--- config.mk ---
export PLATFORM = asap7
export DESIGN_NAME = ps2_receiver
export DESIGN_NICKNAME = d
export VERILOG_FILES = /design/src/rtl/ps2_receiver_pkg.sv /design/src/rtl/ps2_frame_rx.sv /design/src/rtl/ps2_receiver.sv
export SDC_FILE = /design/constraint.sdc
export NUM_CORES = 1
export LEC_CHECK = 0
export ABC_CLOCK_PERIOD_IN_PS = 520
export BUFFER_PORTS_ARGS = -buffer_cell BUFx3_ASAP7_75t_R
export CAP_MARGIN = 40
export CORE_MARGIN = 0.75
export CORE_UTILIZATION = 30
export CORNER = BC
export DETAILED_ROUTE_END_ITERATION = 8
export GPL_TIMING_DRIVEN = 0
export HOLD_SLACK_MARGIN = 15.0
export PLACE_DENSITY_LB_ADDON = 0.1
export SYNTH_ARGS = -nofsm -noshare
export SYNTH_HDL_FRONTEND = slang
export SYNTH_SLANG_ARGS = --single-unit
--- constraint.sdc ---
# times in ps, capacitances in fF
create_clock -name clk -period 520 [get_ports clk]
set_input_delay 0 -clock clk [delete_from_list [all_inputs] [get_ports clk]]
set_output_delay 0 -clock clk [all_outputs]
set_load 5 [all_outputs]
--- src/rtl/ps2_receiver_pkg.sv ---
// ps2_receiver_pkg: shared types and constants for the PS/2 receiver.
//   PS2_CODE_EXT / PS2_CODE_BREAK : scan-code prefixes (E0 extended, F0 break)
//   frame_state_e                 : serial frame FSM states
//   out_state_e                   : ps2_state output FSM states
//   odd_parity_ok()               : 1 when data+parity carry an odd number of ones
package ps2_receiver_pkg;

  localparam logic [7:0] PS2_CODE_EXT   = 8'hE0;
  localparam logic [7:0] PS2_CODE_BREAK = 8'hF0;

  typedef enum logic [1:0] {
    FR_IDLE,
    FR_DATA,
    FR_PARITY,
    FR_STOP
  } frame_state_e;

  typedef enum logic {
    OUT_LOW,
    OUT_HIGH
  } out_state_e;

  function automatic logic odd_parity_ok(input logic [7:0] data, input logic par);
    return ^{data, par};
  endfunction

endpackage

--- src/rtl/ps2_frame_rx.sv ---
// ps2_frame_rx: synchronizes the raw PS/2 lines and deserializes 11-bit frames.
//
// state     | meaning
// ----------+-----------------------------------------------
// FR_IDLE   | waiting for a start bit (data=0 on a falling edge)
// FR_DATA   | shifting in 8 data bits, LSB first
// FR_PARITY | capturing the parity bit
// FR_STOP   | checking the stop bit, publishing the code
//
// Ports:
//   clk, rst_n         system clock, async active-low reset
//   ps2_clk, ps2_data  raw asynchronous PS/2 pins
//   code[7:0]          last received byte (valid while code_valid=1)
//   code_valid         1-clk pulse on an accepted frame
//   frame_err          1-clk pulse on a rejected frame (PS2_PARITY_CHECK_EN only)
//
// Build option: define PS2_PARITY_CHECK_EN to reject bad-parity / bad-stop
// frames with a frame_err pulse; otherwise parity is ignored and frame_err=0.
module ps2_frame_rx
  import ps2_receiver_pkg::*;
#(
  parameter int TIMEOUT_CYCLES = 200000
) (
  input  logic       clk,
  input  logic       rst_n,
  input  logic       ps2_clk,
  input  logic       ps2_data,
  output logic [7:0] code,
  output logic       code_valid,
  output logic       frame_err
);

`ifdef PS2_PARITY_CHECK_EN
  localparam logic PAR_CHK = 1'b1;
`else
  localparam logic PAR_CHK = 1'b0;
`endif

  localparam int TW = $clog2(TIMEOUT_CYCLES);
  localparam logic [TW-1:0] TMO_LAST = TW'(TIMEOUT_CYCLES - 1);

  logic [2:0]    clk_sync, data_sync;
  logic          fall, data_s, frame_ok;
  frame_state_e  state, state_n;
  logic [2:0]    bit_cnt, bit_cnt_n;
  logic [7:0]    shreg, shreg_n;
  logic          par_bit, par_bit_n;
  logic [TW-1:0] tmo_cnt, tmo_cnt_n;

  // Sync flops reset to 0 so releasing reset can never fake a falling edge.
  assign fall     = clk_sync[2] & ~clk_sync[1];
  assign data_s   = data_sync[2];
  assign frame_ok = data_s & (~PAR_CHK | odd_parity_ok(shreg, par_bit));
  assign code     = shreg;

  always_ff @(posedge clk or negedge rst_n) begin
    if (!rst_n) begin
      clk_sync  <= '0;
      data_sync <= '0;
      state     <= FR_IDLE;
      bit_cnt   <= '0;
      shreg     <= '0;
      par_bit   <= 1'b0;
      tmo_cnt   <= '0;
    end else begin
      clk_sync  <= {clk_sync[1:0], ps2_clk};
      data_sync <= {data_sync[1:0], ps2_data};
      state     <= state_n;
      bit_cnt   <= bit_cnt_n;
      shreg     <= shreg_n;
      par_bit   <= par_bit_n;
      tmo_cnt   <= tmo_cnt_n;
    end
  end

  always_comb begin
    state_n    = state;
    bit_cnt_n  = bit_cnt;
    shreg_n    = shreg;
    par_bit_n  = par_bit;
    tmo_cnt_n  = '0;
    code_valid = 1'b0;
    frame_err  = 1'b0;
    if (state != FR_IDLE) tmo_cnt_n = tmo_cnt + 1'b1;
    if (fall) begin
      tmo_cnt_n = '0;
      case (state)
        FR_IDLE: begin
          if (!data_s) begin
            state_n   = FR_DATA;
            bit_cnt_n = '0;
          end
        end
        FR_DATA: begin
          shreg_n   = {data_s, shreg[7:1]};
          bit_cnt_n = bit_cnt + 1'b1;
          if (bit_cnt == 3'd7) state_n = FR_PARITY;
        end
        FR_PARITY: begin
          par_bit_n = data_s;
          state_n   = FR_STOP;
        end
        FR_STOP: begin
          state_n    = FR_IDLE;
          code_valid = frame_ok;
          frame_err  = ~frame_ok & PAR_CHK;
        end
        default: state_n = FR_IDLE;
      endcase
    end else if (state != FR_IDLE && tmo_cnt == TMO_LAST) begin
      // Stalled mid-frame: drop the partial frame silently.
      state_n   = FR_IDLE;
      tmo_cnt_n = '0;
    end
  end

endmodule

--- src/rtl/ps2_receiver.sv ---
// ps2_receiver: turns PS/2 frames into a held key code plus a "key held" level
// whose low phases are long enough for a slow downstream sampler.
//
// state    | meaning
// ---------+-------------------------------------------------------------
// OUT_LOW  | ps2_state=0; gap counter running down, rise when a code is pending
// OUT_HIGH | ps2_state=1; key {ps2_ext,ps2_byte} is held
//
// Ports:
//   clk, rst_n         system clock, async active-low reset
//   ps2_clk, ps2_data  raw asynchronous PS/2 pins
//   ps2_byte[7:0]      held scan code, prefixes stripped
//   ps2_state          1 while the key in ps2_byte is held
//   ps2_ext            1 when ps2_byte came with an E0 prefix
//   parity_err         1-clk pulse on a rejected frame
//
// Build option: PS2_PARITY_CHECK_EN (see ps2_frame_rx).
module ps2_receiver
  import ps2_receiver_pkg::*;
#(
  parameter int TIMEOUT_CYCLES = 200000,
  parameter int MIN_LOW_CYCLES = 4096
) (
  input  logic       clk,
  input  logic       rst_n,
  input  logic       ps2_clk,
  input  logic       ps2_data,
  output logic [7:0] ps2_byte,
  output logic       ps2_state,
  output logic       ps2_ext,
  output logic       parity_err
);

  localparam int GW = $clog2(MIN_LOW_CYCLES + 1);
  localparam logic [GW-1:0] GAP_LOAD = GW'(MIN_LOW_CYCLES);

  logic [7:0]    code;
  logic          code_valid, frame_err;
  out_state_e    out_state, out_state_n;
  logic [GW-1:0] gap_cnt, gap_cnt_n;
  logic          ext_pend, ext_pend_n, brk_pend, brk_pend_n;
  logic          pend_valid, pend_valid_n;
  logic [8:0]    pend_key, pend_key_n, held_key, held_key_n;
  logic          is_prefix, is_make, is_break;
  logic [8:0]    rx_key;

  ps2_frame_rx #(
    .TIMEOUT_CYCLES(TIMEOUT_CYCLES)
  ) u_frame_rx (
    .clk       (clk),
    .rst_n     (rst_n),
    .ps2_clk   (ps2_clk),
    .ps2_data  (ps2_data),
    .code      (code),
    .code_valid(code_valid),
    .frame_err (frame_err)
  );

  // Keys are compared as {ext, code} so E0-75 and plain 75 stay distinct.
  assign is_prefix = (code == PS2_CODE_EXT) || (code == PS2_CODE_BREAK);
  assign is_make   = code_valid & ~is_prefix & ~brk_pend;
  assign is_break  = code_valid & ~is_prefix & brk_pend;
  assign rx_key    = {ext_pend, code};

  assign ps2_byte  = held_key[7:0];
  assign ps2_ext   = held_key[8];
  assign ps2_state = (out_state == OUT_HIGH);

  always_ff @(posedge clk or negedge rst_n) begin
    if (!rst_n) begin
      out_state  <= OUT_LOW;
      gap_cnt    <= '0;
      ext_pend   <= 1'b0;
      brk_pend   <= 1'b0;
      pend_valid <= 1'b0;
      pend_key   <= '0;
      held_key   <= '0;
      parity_err <= 1'b0;
    end else begin
      out_state  <= out_state_n;
      gap_cnt    <= gap_cnt_n;
      ext_pend   <= ext_pend_n;
      brk_pend   <= brk_pend_n;
      pend_valid <= pend_valid_n;
      pend_key   <= pend_key_n;
      held_key   <= held_key_n;
      parity_err <= frame_err;
    end
  end

  always_comb begin
    out_state_n  = out_state;
    gap_cnt_n    = gap_cnt;
    ext_pend_n   = ext_pend;
    brk_pend_n   = brk_pend;
    pend_valid_n = pend_valid;
    pend_key_n   = pend_key;
    held_key_n   = held_key;

    if (code_valid) begin
      if (code == PS2_CODE_EXT) begin
        ext_pend_n = 1'b1;
      end else if (code == PS2_CODE_BREAK) begin
        brk_pend_n = 1'b1;
      end else begin
        ext_pend_n = 1'b0;
        brk_pend_n = 1'b0;
      end
    end

    if (is_break && pend_valid && rx_key == pend_key) pend_valid_n = 1'b0;

    case (out_state)
      OUT_LOW: begin
        gap_cnt_n = (gap_cnt == '0) ? '0 : gap_cnt - 1'b1;
        if (is_make) begin
          pend_key_n   = rx_key;
          pend_valid_n = 1'b1;
        end
        // Rising on the decremented value gives exactly MIN_LOW_CYCLES low
        // cycles, and a make arriving with the gap expired rises next clk.
        if (gap_cnt_n == '0 && pend_valid_n) begin
          held_key_n   = pend_key_n;
          pend_valid_n = 1'b0;
          out_state_n  = OUT_HIGH;
        end
      end
      OUT_HIGH: begin
        if (is_make && rx_key != held_key) begin
          pend_key_n   = rx_key;
          pend_valid_n = 1'b1;
          gap_cnt_n    = GAP_LOAD;
          out_state_n  = OUT_LOW;
        end else if (is_break && rx_key == held_key) begin
          gap_cnt_n   = GAP_LOAD;
          out_state_n = OUT_LOW;
        end
      end
    endcase
  end

endmodule
==> results.yml, run 1 <==
routing:
  via_count: 4063
  first_iter_violations: 114
  detail-route-antenna-nets: 0
  drt_first_pass_iters: 4
  wirelength_mm: 1.13
  avgRoutedWirePerCell_um: 1.79
  drc_errors: 0
  viasPerCell: 6.43
clock_tree:
  cts_setup_buffers: 0
  hold_buffers: 17
  clk_latency_ps: 49
  clk_pin_slew_ps: 19
  cts_buffers: 9
  clock_sinks: 72
  cts-htree-levels: 3
  cts_root_buf: "BUFx4"
  cts_resized: 0
  cts_tree: "built"
  clk_path_buf_depth: 2
critical_path:
  setup.worst_path.end: "u_frame_rx.tmo_cnt[17]"
  crit_type: "flop to flop"
  crit_chain: "OR5x2, OR4x2, OR5x1, OR3x2, XOR2x2, AND2x4"
  startpoint_type: "flop"
  rr_worst_depth: 6
  crit_family: "simple AND/OR/NAND/NOR gates"
  crit_cells: 6
  rrSetupSlack_ps: 247
  rr_startpoint: "u_frame_rx.tmo_cnt[0]"
  r2r_end: "u_frame_rx.tmo_cnt[17]"
  end_kind: "flop"
  cp_num_buf_inv: 0
  path_max_fanout: 7
  cp-startpoint: "u_frame_rx.tmo_cnt[0]"
  critPathMaxStageDelay_ps: 56
  arrival_ps: 310
  worst_path_max_delay_cell: "DFFASRHQNx1"
  cp.required_ps: 557
die:
  io_pins: 15
  die-area_um2: 243
  die_x_um: 15.6
  row_count: 51
  placeableCoreArea_um2: 193
  die_y_um: 15.6
  start_util_pct: 30.8
sta:
  rsz0062_at_grt: "false"
  slew_headroom_pct: 68.9
  setup_ws_ps: 247
  worstMarginPinSlew_ps: 99.5
  drv_slew: 0
  skew_ps: 4.15
  hold_viol: 0
  min_period_over_period_pct: 52.5
  finalSetupViolCount: 0
  fin_tns_setup_ps: 0
  fin_crit_ps: 273
  fmax_mhz: 3660
pwr:
  switchingPower_mw: 0.320
  p_per_area_nw_per_um2: 11500
  p_sw_share_pct: 39.8
  power_mw: 0.803
  internal_power_mw: 0.483
  p_leak_nw: 34.9
  power_frac_clock_pct: 18.3
  power_frac_seq_pct: 37.4
  pwr-share-comb_pct: 44.3
  irDropWorstVdd_uv: 2450
placed_design:
  portBuffers: 13
  gp_congestion: 0.524
  place_hpwl_um: 826
  place_inst: 599
  dp_slack_ps: 250
logic_synthesis:
  ys_async_sr_fraction_pct: 100
  yosysSeqAreaShare_pct: 45.8
  syn_inst: 412
  yosys_warnings: 1
  ys_types: 39
  synth_seq_cells: 72
  avgSynthCellArea_um2: 0.145
  synthFlopType: "DFFASRHQNx1"
  netlist_area_um2: 59.6
grt:
  grt_max_degree: 46
  track_usage_pct: 6.06
  grt_first_pass_wirelength_mm: 1.90
  grt_pass1_vias: 3815
  gr-total-overflow: 0
final_layout:
  fin_cells: 632
  seq_area_um2: 27.3
  multi_input_area_um2: 28.6
  nNetsFinal: 529
  antennaDiodeCount: 0
  fillers: 953
  drive_above_1_share_pct: 29.8
  area_growth_pct: 17.6
hold_path:
  worst_hold_path_type: "input port to async pin"
run_status:
  status: "finished clean"
job:
  drv_cap: 0
==> cell usage after synthesis, types with 9 or more instances <==
cell / n / share of area (%)
DFFASRHQNx1: 72 / 46
INVx1: 47 / 3.4
NAND2x1: 34 / 5.0
AO21x1: 32 / 4.7
AND4x1: 31 / 5.3
OA21x2: 29 / 5.0
AND3x1: 23 / 3.4
AND2x2: 19 / 2.8
AOI21x1: 13 / 2.5
BUFx2: 13 / 1.6
OR3x1: 9 / 1.3
XNOR2x2: 9 / 2.4
XOR2x2: 9 / 2.4
==> metal layers <==
metal / part of all wire, % / GRT usage [%] / up-vias / wire length, µm
M1: - / - / 1584 / -
M2: 45 / 14.6 / 2363 / 508
M3: 49 / 11.8 / 99 / 556
M4: 4.8 / 2.05 / 17 / 54
M5: 1.3 / 1.19 / 0 / 15
M6: 0 / 0 / 0 / 0
M7: 0 / 0 / - / 0
==> how the worst min path moves through the flow <==
stage / startpoint / to / slack [ps] / depth (start not counted)
floorplan: rst_n / brk_pend / -17 / 0
global placement: ps2_data / u_frame_rx.data_sync[0] / 0.4 / 1
detailed placement: ps2_data / u_frame_rx.data_sync[0] / 0.2 / 1
CTS: ps2_clk / u_frame_rx.clk_sync[0] / 16 / 7
global route: ps2_clk / u_frame_rx.clk_sync[0] / 17 / 7
finish: rst_n / gap_cnt[8] / 20 / 6
==> worst min-delay path, stage by stage <==
cell	delay [ps]
BUFx2	10
BUFx2	11
BUFx2	12
BUFx3	11
BUFx2	11
BUFx2	41
==> cell usage in the layout, fill, tap and decap left out, drive strengths merged, types with 7 or more instances in the layout <==
master	n
AND2	20
AND3	23
AND4	31
AO21	32
AOI21	13
BUF	62
DFFASRHQN	72
INV	52
NAND2	34
NOR2	7
OA21	29
OA211	7
OR3	13
TIEHI	72
XNOR2	9
XOR2	9
==> layout make-up <==
cell class                 count  share of cell area [%]
clock buffer                  11                    1.75
sequential                    72                    38.9
buffer                        20                    2.31
tie                           73                    4.55
tap                          102                    4.24
clock inverter                 5                   0.666
timing repair buffer          31                    3.85
multi-input combinational    271                    40.8
inverter                      47                    2.93
==> state kept, by name, summed over array words and instances (netlist names) <==
| signal | cells |
|---|---|
| u_frame_rx.code | 8 |
| u_frame_rx.bit_cnt | 3 |
| pend_key | 9 |
| ps2_state | 1 |
| pend_valid | 1 |
| held_key | 9 |
| u_frame_rx.clk_sync | 3 |
| u_frame_rx.state | 2 |
| brk_pend | 1 |
| u_frame_rx.data_sync | 3 |
| u_frame_rx.tmo_cnt | 18 |
| gap_cnt | 13 |
| ext_pend | 1 |
==> logic make-up after synthesis <==
logic type | after synthesis | synth area share [%]
AND/OR/NAND/NOR | 149 | 24.3
XOR/XNOR | 18 | 4.84
other | 2 | 0.147
flip-flops | 72 | 45.8
buffers and inverters | 67 | 6.16
AO/OA/AOI/OAI | 104 | 18.8
==> stage by stage <==
step / area [µm²] / hold slack, ps / util, %
global placement: 66.8 / 0.367 / 34.6
detailed placement: 67.2 / 0.228 / 34.7
CTS: 70.1 / 16.2 / 36.3
floorplan: 62.7 / -16.9 / -
finish: 70.1 / 20.1 / 36.3
global route: 70.1 / 17.3 / 36.3
==> power groups by stage <==
stage          Combinational (mW)  Sequential (mW)  Clock, mW
5_1_grt                     0.373            0.305      0.158
6_report                    0.356            0.300      0.147
4_1_cts                     0.358            0.300      0.151
2_1_floorplan               0.305            0.294          0
3_3_place_gp                0.352            0.306          0
3_5_place_dp                0.354            0.305          0
Power figures use the tool's default switching activity.
==> run 2: changes to the inputs <==
ABC_AREA = 1   (was unset)
ABC_CLOCK_PERIOD_IN_PS = 235   (was 520)
clock period = 235 ps   (was 520 ps; I/O delays follow)
==> run 2 against run 1 <==
  * The run now ends with setup timing unresolved
  * Largest cell class unchanged
  * Flip-flop and latch count stayed put
  * Clock-buffer cell count is the same
  * Combinational power rose to 3.7 times the previous value
  * Critical path depth increased by 3
  * First-iteration DRC count is 32% lower
==> results.yml, run 2 <==
run_status:
  status: "complete, but fails checks"
  violations: "setup timing"
final_layout:
  largest_register_ffs: 18
  fin_util_pct: 39.0
  drive_above_1_share_pct: 32.5
  largest_register: "u_frame_rx.tmo_cnt"
  mostFrequentLayoutCells: "DFFASRHQNx1 (72), TIEHIx1 (72), INVx1 (65), BUFx3 (53), NOR2x1 (46)"
  area_growth_pct: 27.2
  antennaDiodeCount: 0
  fillers: 1063
  nNetsFinal: 642
  fin_cells: 751
  top_regs: "u_frame_rx.tmo_cnt (18), gap_cnt (13)"
clock_tree:
  cts-htree-levels: 3
  clk_path_buf_depth: 2
  clk_latency_ps: 48
  clock_sinks: 72
  cts_root_buf: "BUFx4"
  cts_tree: "built"
  clk_pin_slew_ps: 19
  cts_buffers: 9
logic_synthesis:
  ys_async_sr_fraction_pct: 100
  yosys-top-cells-area: "DFFASRHQNx1 (41%), NAND2x1 (6.6%), OAI21x1 (6.5%)"
  yosys.area.top_type: "DFFASRHQNx1"
  synthFlopType: "DFFASRHQNx1"
  syn_inst: 473
  synth_seq_cells: 72
  yosysSeqAreaShare_pct: 41.2
  synth_most_common_cell: "DFFASRHQNx1"
  ys_types: 34
  synth_top_area_share_pct: 41.2
  netlist_area_um2: 66.2
  synth_commonest_cells: "DFFASRHQNx1 (72), INVx1 (70), NAND2x1 (50), NOR2x1 (48), OAI21x1 (37)"
  yosys_warnings: 1
  avgSynthCellArea_um2: 0.140
routing:
  drt-m2-wl_um: 544
  via_count: 4478
  drt_first_pass_iters: 3
  wirelength_mm: 1.27
  detail-route-antenna-nets: 0
  topRoutingLayerUsed: "M5"
  wl_m4_um: 52
  wl_m3_um: 650
  drc_errors: 0
  avgRoutedWirePerCell_um: 1.70
  first_iter_violations: 78
  viasPerCell: 5.96
die:
  placeableCoreArea_um2: 216
  die_y_um: 16.4
  io_pins: 15
  row_count: 54
  die-area_um2: 267
  start_util_pct: 30.7
  die_x_um: 16.4
sta:
  fmax_mhz: 4130
  drv_slew: 0
  setup_ws_ps: -7.12
  fin_tns_setup_ps: -74.3
  rsz0062_at_grt: "true"
  worstMarginPinSlew_ps: 126
  hold_viol: 0
  slew_headroom_pct: 60.6
  skew_ps: 3.53
  min_period_over_period_pct: 103
  fin_crit_ps: 242
  finalSetupViolCount: 20
pwr:
  p_per_area_nw_per_um2: 27600
  power_frac_seq_pct: 28.3
  power_frac_clock_pct: 14.9
  p_leak_nw: 48.3
  p_sw_share_pct: 42.8
  internal_power_mw: 1.33
  pwr-share-comb_pct: 56.8
  irDropWorstVdd_uv: 5410
  switchingPower_mw: 0.993
placed_design:
  place_inst: 666
  portBuffers: 13
  gp_congestion: 0.520
  place_hpwl_um: 897
grt:
  gr-total-overflow: 0
  grt_max_degree: 40
  track_usage_pct: 6.16
  grt_first_pass_wirelength_mm: 2.08
  grt_pass1_vias: 4309
critical_path:
  worst_path_max_delay_cell: "DFFASRHQNx1"
  crit_type: "flop to flop"
  cp_common_cell: "NAND2x1"
  arrival_ps: 277
  cp.required_ps: 270
  critPathMaxStageDelay_ps: 53
  crit_chain: "AND3x1, NAND2x1, NOR3x2, BUFx4f, AOI21x1, NOR3x1, NAND2x2, OAI21x1, NAND2x1"
  startpoint_type: "flop"
  path_max_fanout: 6
  end_kind: "flop"
job:
  drv_cap: 0
hold_path:
  worst_hold_path_type: "input port to async pin"
run 2: layout make-up:
class | count | area (µm²) | area share (%)
clock inverters | 5 | 0.437 | 0.519
plain buffers | 12 | 1.30 | 1.54
tie cells | 73 | 3.19 | 3.79
clock buffers | 11 | 1.39 | 1.65
multi-input cells | 315 | 35.9 | 42.6
inverters | 72 | 3.38 | 4.02
repair buffers | 83 | 8.21 | 9.75
flip-flops and latches | 72 | 27.3 | 32.4
well taps | 108 | 3.15 | 3.74
run 2: final timing paths:
| path | from | to | slack [ps] | cells after the start |
|---|---|---|---|---|
| min in group clk | ps2_data | u_frame_rx.data_sync[0] | 19 | 7 |
| max reg2reg | gap_cnt[10] | held_key[5] | -7 | 9 |
| min reg2reg | u_frame_rx.clk_sync[0] | u_frame_rx.clk_sync[1] | 31 | 1 |
| max | gap_cnt[10] | held_key[5] | -7 | 9 |
| min | rst_n | held_key[6] | 15 | 5 |
| max in group asynchronous | rst_n | u_frame_rx.tmo_cnt[10] | 147 | 6 |
run 2: timing repair:
item / CTS / global route
setup endpoints to repair: 42 / 36
setup buffers: 45 / 4
cloned: 5 / 1
hold endpoints to repair: 74 / 0
hold buffers: 16 / 0
pin swaps: 34 / 26
resized for setup: 26 / 15
run 2: power groups by stage:
stage	logic (mW)	registers, mW	clock network, mW
3_3_place_gp	1.08	0.717	0
6_report	1.32	0.657	0.346
5_1_grt	1.38	0.665	0.369
3_5_place_dp	1.09	0.719	0
4_1_cts	1.31	0.655	0.356
2_1_floorplan	0.995	0.696	0
run 2: logic make-up (layout without fill, tap and decap cells):
kind of cell,count (synthesis),after routing,synth area share [%]
flops,72,72,41.2
xor+xnor,32,32,7.75
buf+inv,86,183,6.83
simple gates,184,186,27.7
other cells,2,73,0.132
compound gates,97,97,16.3
run 2: through the flow:
| step | power [mW] | hold WS (ps) | worst slack [ps] | cell area [µm²] |
|---|---|---|---|---|
| final | 2.32 | 15.3 | -7.12 | 84.2 |
| after global routing | 2.41 | 16.5 | -15.1 | 84.2 |
| after CTS | 2.32 | 15.2 | -8.45 | 83.0 |
| after detailed placement | 1.81 | 0.315 | -58.3 | 74.1 |
| after global placement | 1.80 | 0.376 | -56.0 | 73.8 |
| after floorplan | 1.69 | -16.9 | -31.3 | 69.5 |
run 2: critical path: cells and delay by family (launching register included):
kind / cells / cell delay (ps)
simple gates: 6 / 122
buf+inv: 1 / 24
flops: 1 / 53
compound gates: 2 / 23
run 2: layer usage:
layer	vias to the layer above	track usage (%)
M7	-	0
M6	0	0
M5	0	1.94
M4	20	1.16
M3	126	12.7
M2	2558	14.2
M1	1774	-
==> run 3: changes to the inputs <==
ABC_CLOCK_PERIOD_IN_PS = unset   (was 235)
BUFFER_PORTS_ARGS = unset   (was -buffer_cell BUFx3_ASAP7_75t_R)
CORE_MARGIN = 1.2   (was 0.75)
DONT_BUFFER_PORTS = 1   (was unset)
==> run 3 against run 2 <==
  * The flow still finishes with violations (setup timing)
  * Clock skew up 0.26 ps
  * Non-clock buffer count decreased by 9
  * Die area grew 11%
  * Global-route usage is 0.63 points lower
  * Combinational power decreased by 3%
  * First-iteration DRC count down 35%
  * Flip-flop and latch count stayed put
  * Core utilization down 0.77 points
  * Cell count decreased by 1.1%
==> results.yml, run 3 (same netlist as run 2, synthesis figures left out) <==
critical_path:
  rr_worst_depth: 13
  setup.worst_path.end: "held_key[0]"
  crit_cells: 13
  rrSetupSlack_ps: -8
  worst_path_max_delay_cell: "DFFASRHQNx1"
  cp_common_cell: "BUFx3"
  cp-startpoint: "gap_cnt[1]"
  critPathMaxStageDelay_ps: 50
  crit_type: "flop to flop"
  end_kind: "flop"
  cp_num_buf_inv: 4
  path_max_fanout: 4
  rr_startpoint: "gap_cnt[1]"
  arrival_ps: 278
  cp.required_ps: 269
  startpoint_type: "flop"
  crit_family: "buffers and inverters"
  r2r_end: "held_key[0]"
  crit_chain: "NAND2x2, NOR2x2, NAND2x2, BUFx3, BUFx3, NOR2x1, XOR2x2, AOI21x1, AOI21x1, BUFx3, INVx3, OAI21x1, NAND2x1"
sta:
  fin_tns_setup_ps: -67.5
  rsz0062_at_grt: "true"
  fin_crit_ps: 243
  fmax_mhz: 4110
  finalSetupViolCount: 12
  worstMarginPinSlew_ps: 104
  skew_ps: 3.79
  drv_slew: 0
  min_period_over_period_pct: 104
  slew_headroom_pct: 67.4
  hold_viol: 0
  setup_ws_ps: -8.35
routing:
  drc_errors: 0
  drt_first_pass_iters: 3
  wirelength_mm: 1.30
  first_iter_violations: 51
  avgRoutedWirePerCell_um: 1.76
  via_count: 4461
  viasPerCell: 6.00
  detail-route-antenna-nets: 0
clock_tree:
  clk_pin_slew_ps: 20
  cts_tree: "built"
  cts_root_buf: "BUFx4"
  cts_buffers: 9
  cts-htree-levels: 3
  clk_latency_ps: 48
  clock_sinks: 72
  clk_path_buf_depth: 2
pwr:
  irDropWorstVdd_uv: 6570
  p_leak_nw: 46.6
  p_per_area_nw_per_um2: 27900
placed_design:
  dp_slack_ps: -59.3
  portBuffers: 0
  place_hpwl_um: 869
  gp_congestion: 0.511
die:
  placeableCoreArea_um2: 216
  io_pins: 15
  start_util_pct: 30.7
  die_y_um: 17.3
  row_count: 54
  die_x_um: 17.3
  die-area_um2: 298
final_layout:
  fillers: 1095
  nNetsFinal: 634
  largest_register: "u_frame_rx.tmo_cnt"
  mostFrequentLayoutCells: "DFFASRHQNx1 (72), TIEHIx1 (72), INVx1 (64), NOR2x1 (47), BUFx3 (46)"
  multi_input_area_um2: 35.0
  antennaDiodeCount: 0
  largest_register_ffs: 18
  area_growth_pct: 24.7
  seq_area_um2: 27.3
  drive_above_1_share_pct: 30.9
  top_regs: "u_frame_rx.tmo_cnt (18), gap_cnt (13)"
grt:
  track_usage_pct: 5.52
  grt_max_degree: 73
  gr-total-overflow: 0
  grt_first_pass_wirelength_mm: 2.11
  grt_pass1_vias: 4205
run_status:
  status: "complete, but fails checks"
  violations: "setup timing"
job:
  drv_cap: 0
hold_path:
  worst_hold_path_type: "input port to async pin"
[run 3: cell types whose count changed in the layout (fill, tap and decap cells not counted), sizes merged]
cell / previous run / this run
BUF: 106 / 99
INV: 77 / 76
[run 3: cell type report]
class                           count  share of cell area [%]
Buffer                             13                    1.89
Clock buffer                       13                    2.03
Clock inverter                      3                   0.300
Inverter                           72                    4.15
Multi-Input combinational cell    315                    42.4
Sequential cell                    72                    33.1
Tap cell                          108                    3.82
Tie cell                           73                    3.87
Timing Repair Buffer               73                    8.34
Timing Repair inverter              1                  0.0883
[run 3: how the worst min path moves through the flow]
stage | slack (ps) | to
CTS | 18 | u_frame_rx.data_sync[0]
global route | 17 | held_key[6]
detailed placement | -13 | held_key[6]
floorplan | -17 | brk_pend
finish | 19 | held_key[6]
global placement | -14 | held_key[6]
[run 3: report_power, final]
group | switching (mW) | internal, mW
combinational | 0.670 | 0.612
clock | 0.178 | 0.185
sequential | 0.121 | 0.539
[run 3: layer usage]
metal	GRT usage (%)	wire length [µm]
M7	0	0
M2	12.9	570
M6	0	0
M3	11.2	664
M5	1.53	23
M4	1.19	45
[run 3: repair_timing]
item / in CTS / in global routing
gates cloned: 5 / 0
setup buffers: 45 / 6
hold endpoints to repair: 74 / 0
pin swaps: 25 / 17
endpoints found under the setup margin: 42 / 42
hold buffers: 20 / 0
[run 3: metrics by stage]
stage / instances / util (%) / area, µm² / total power, mW / hold slack [ps]
finish: 743 / 38.3 / 82.5 / 2.31 / 19.4
global route: 743 / 38.3 / 82.5 / 2.40 / 17.1
CTS: 738 / 37.7 / 81.3 / 2.31 / 17.5
detailed placement: 652 / 33.7 / 72.7 / 1.79 / -13.2
global placement: 652 / 33.7 / 72.7 / 1.78 / -13.6
floorplan: 544 / - / 69.5 / 1.69 / -16.9
[run 3: tightest hold or removal path, delay by kind of cell]
| family | cells | cell delay, ps |
|---|---|---|
| buf+inv | 6 | 90 |
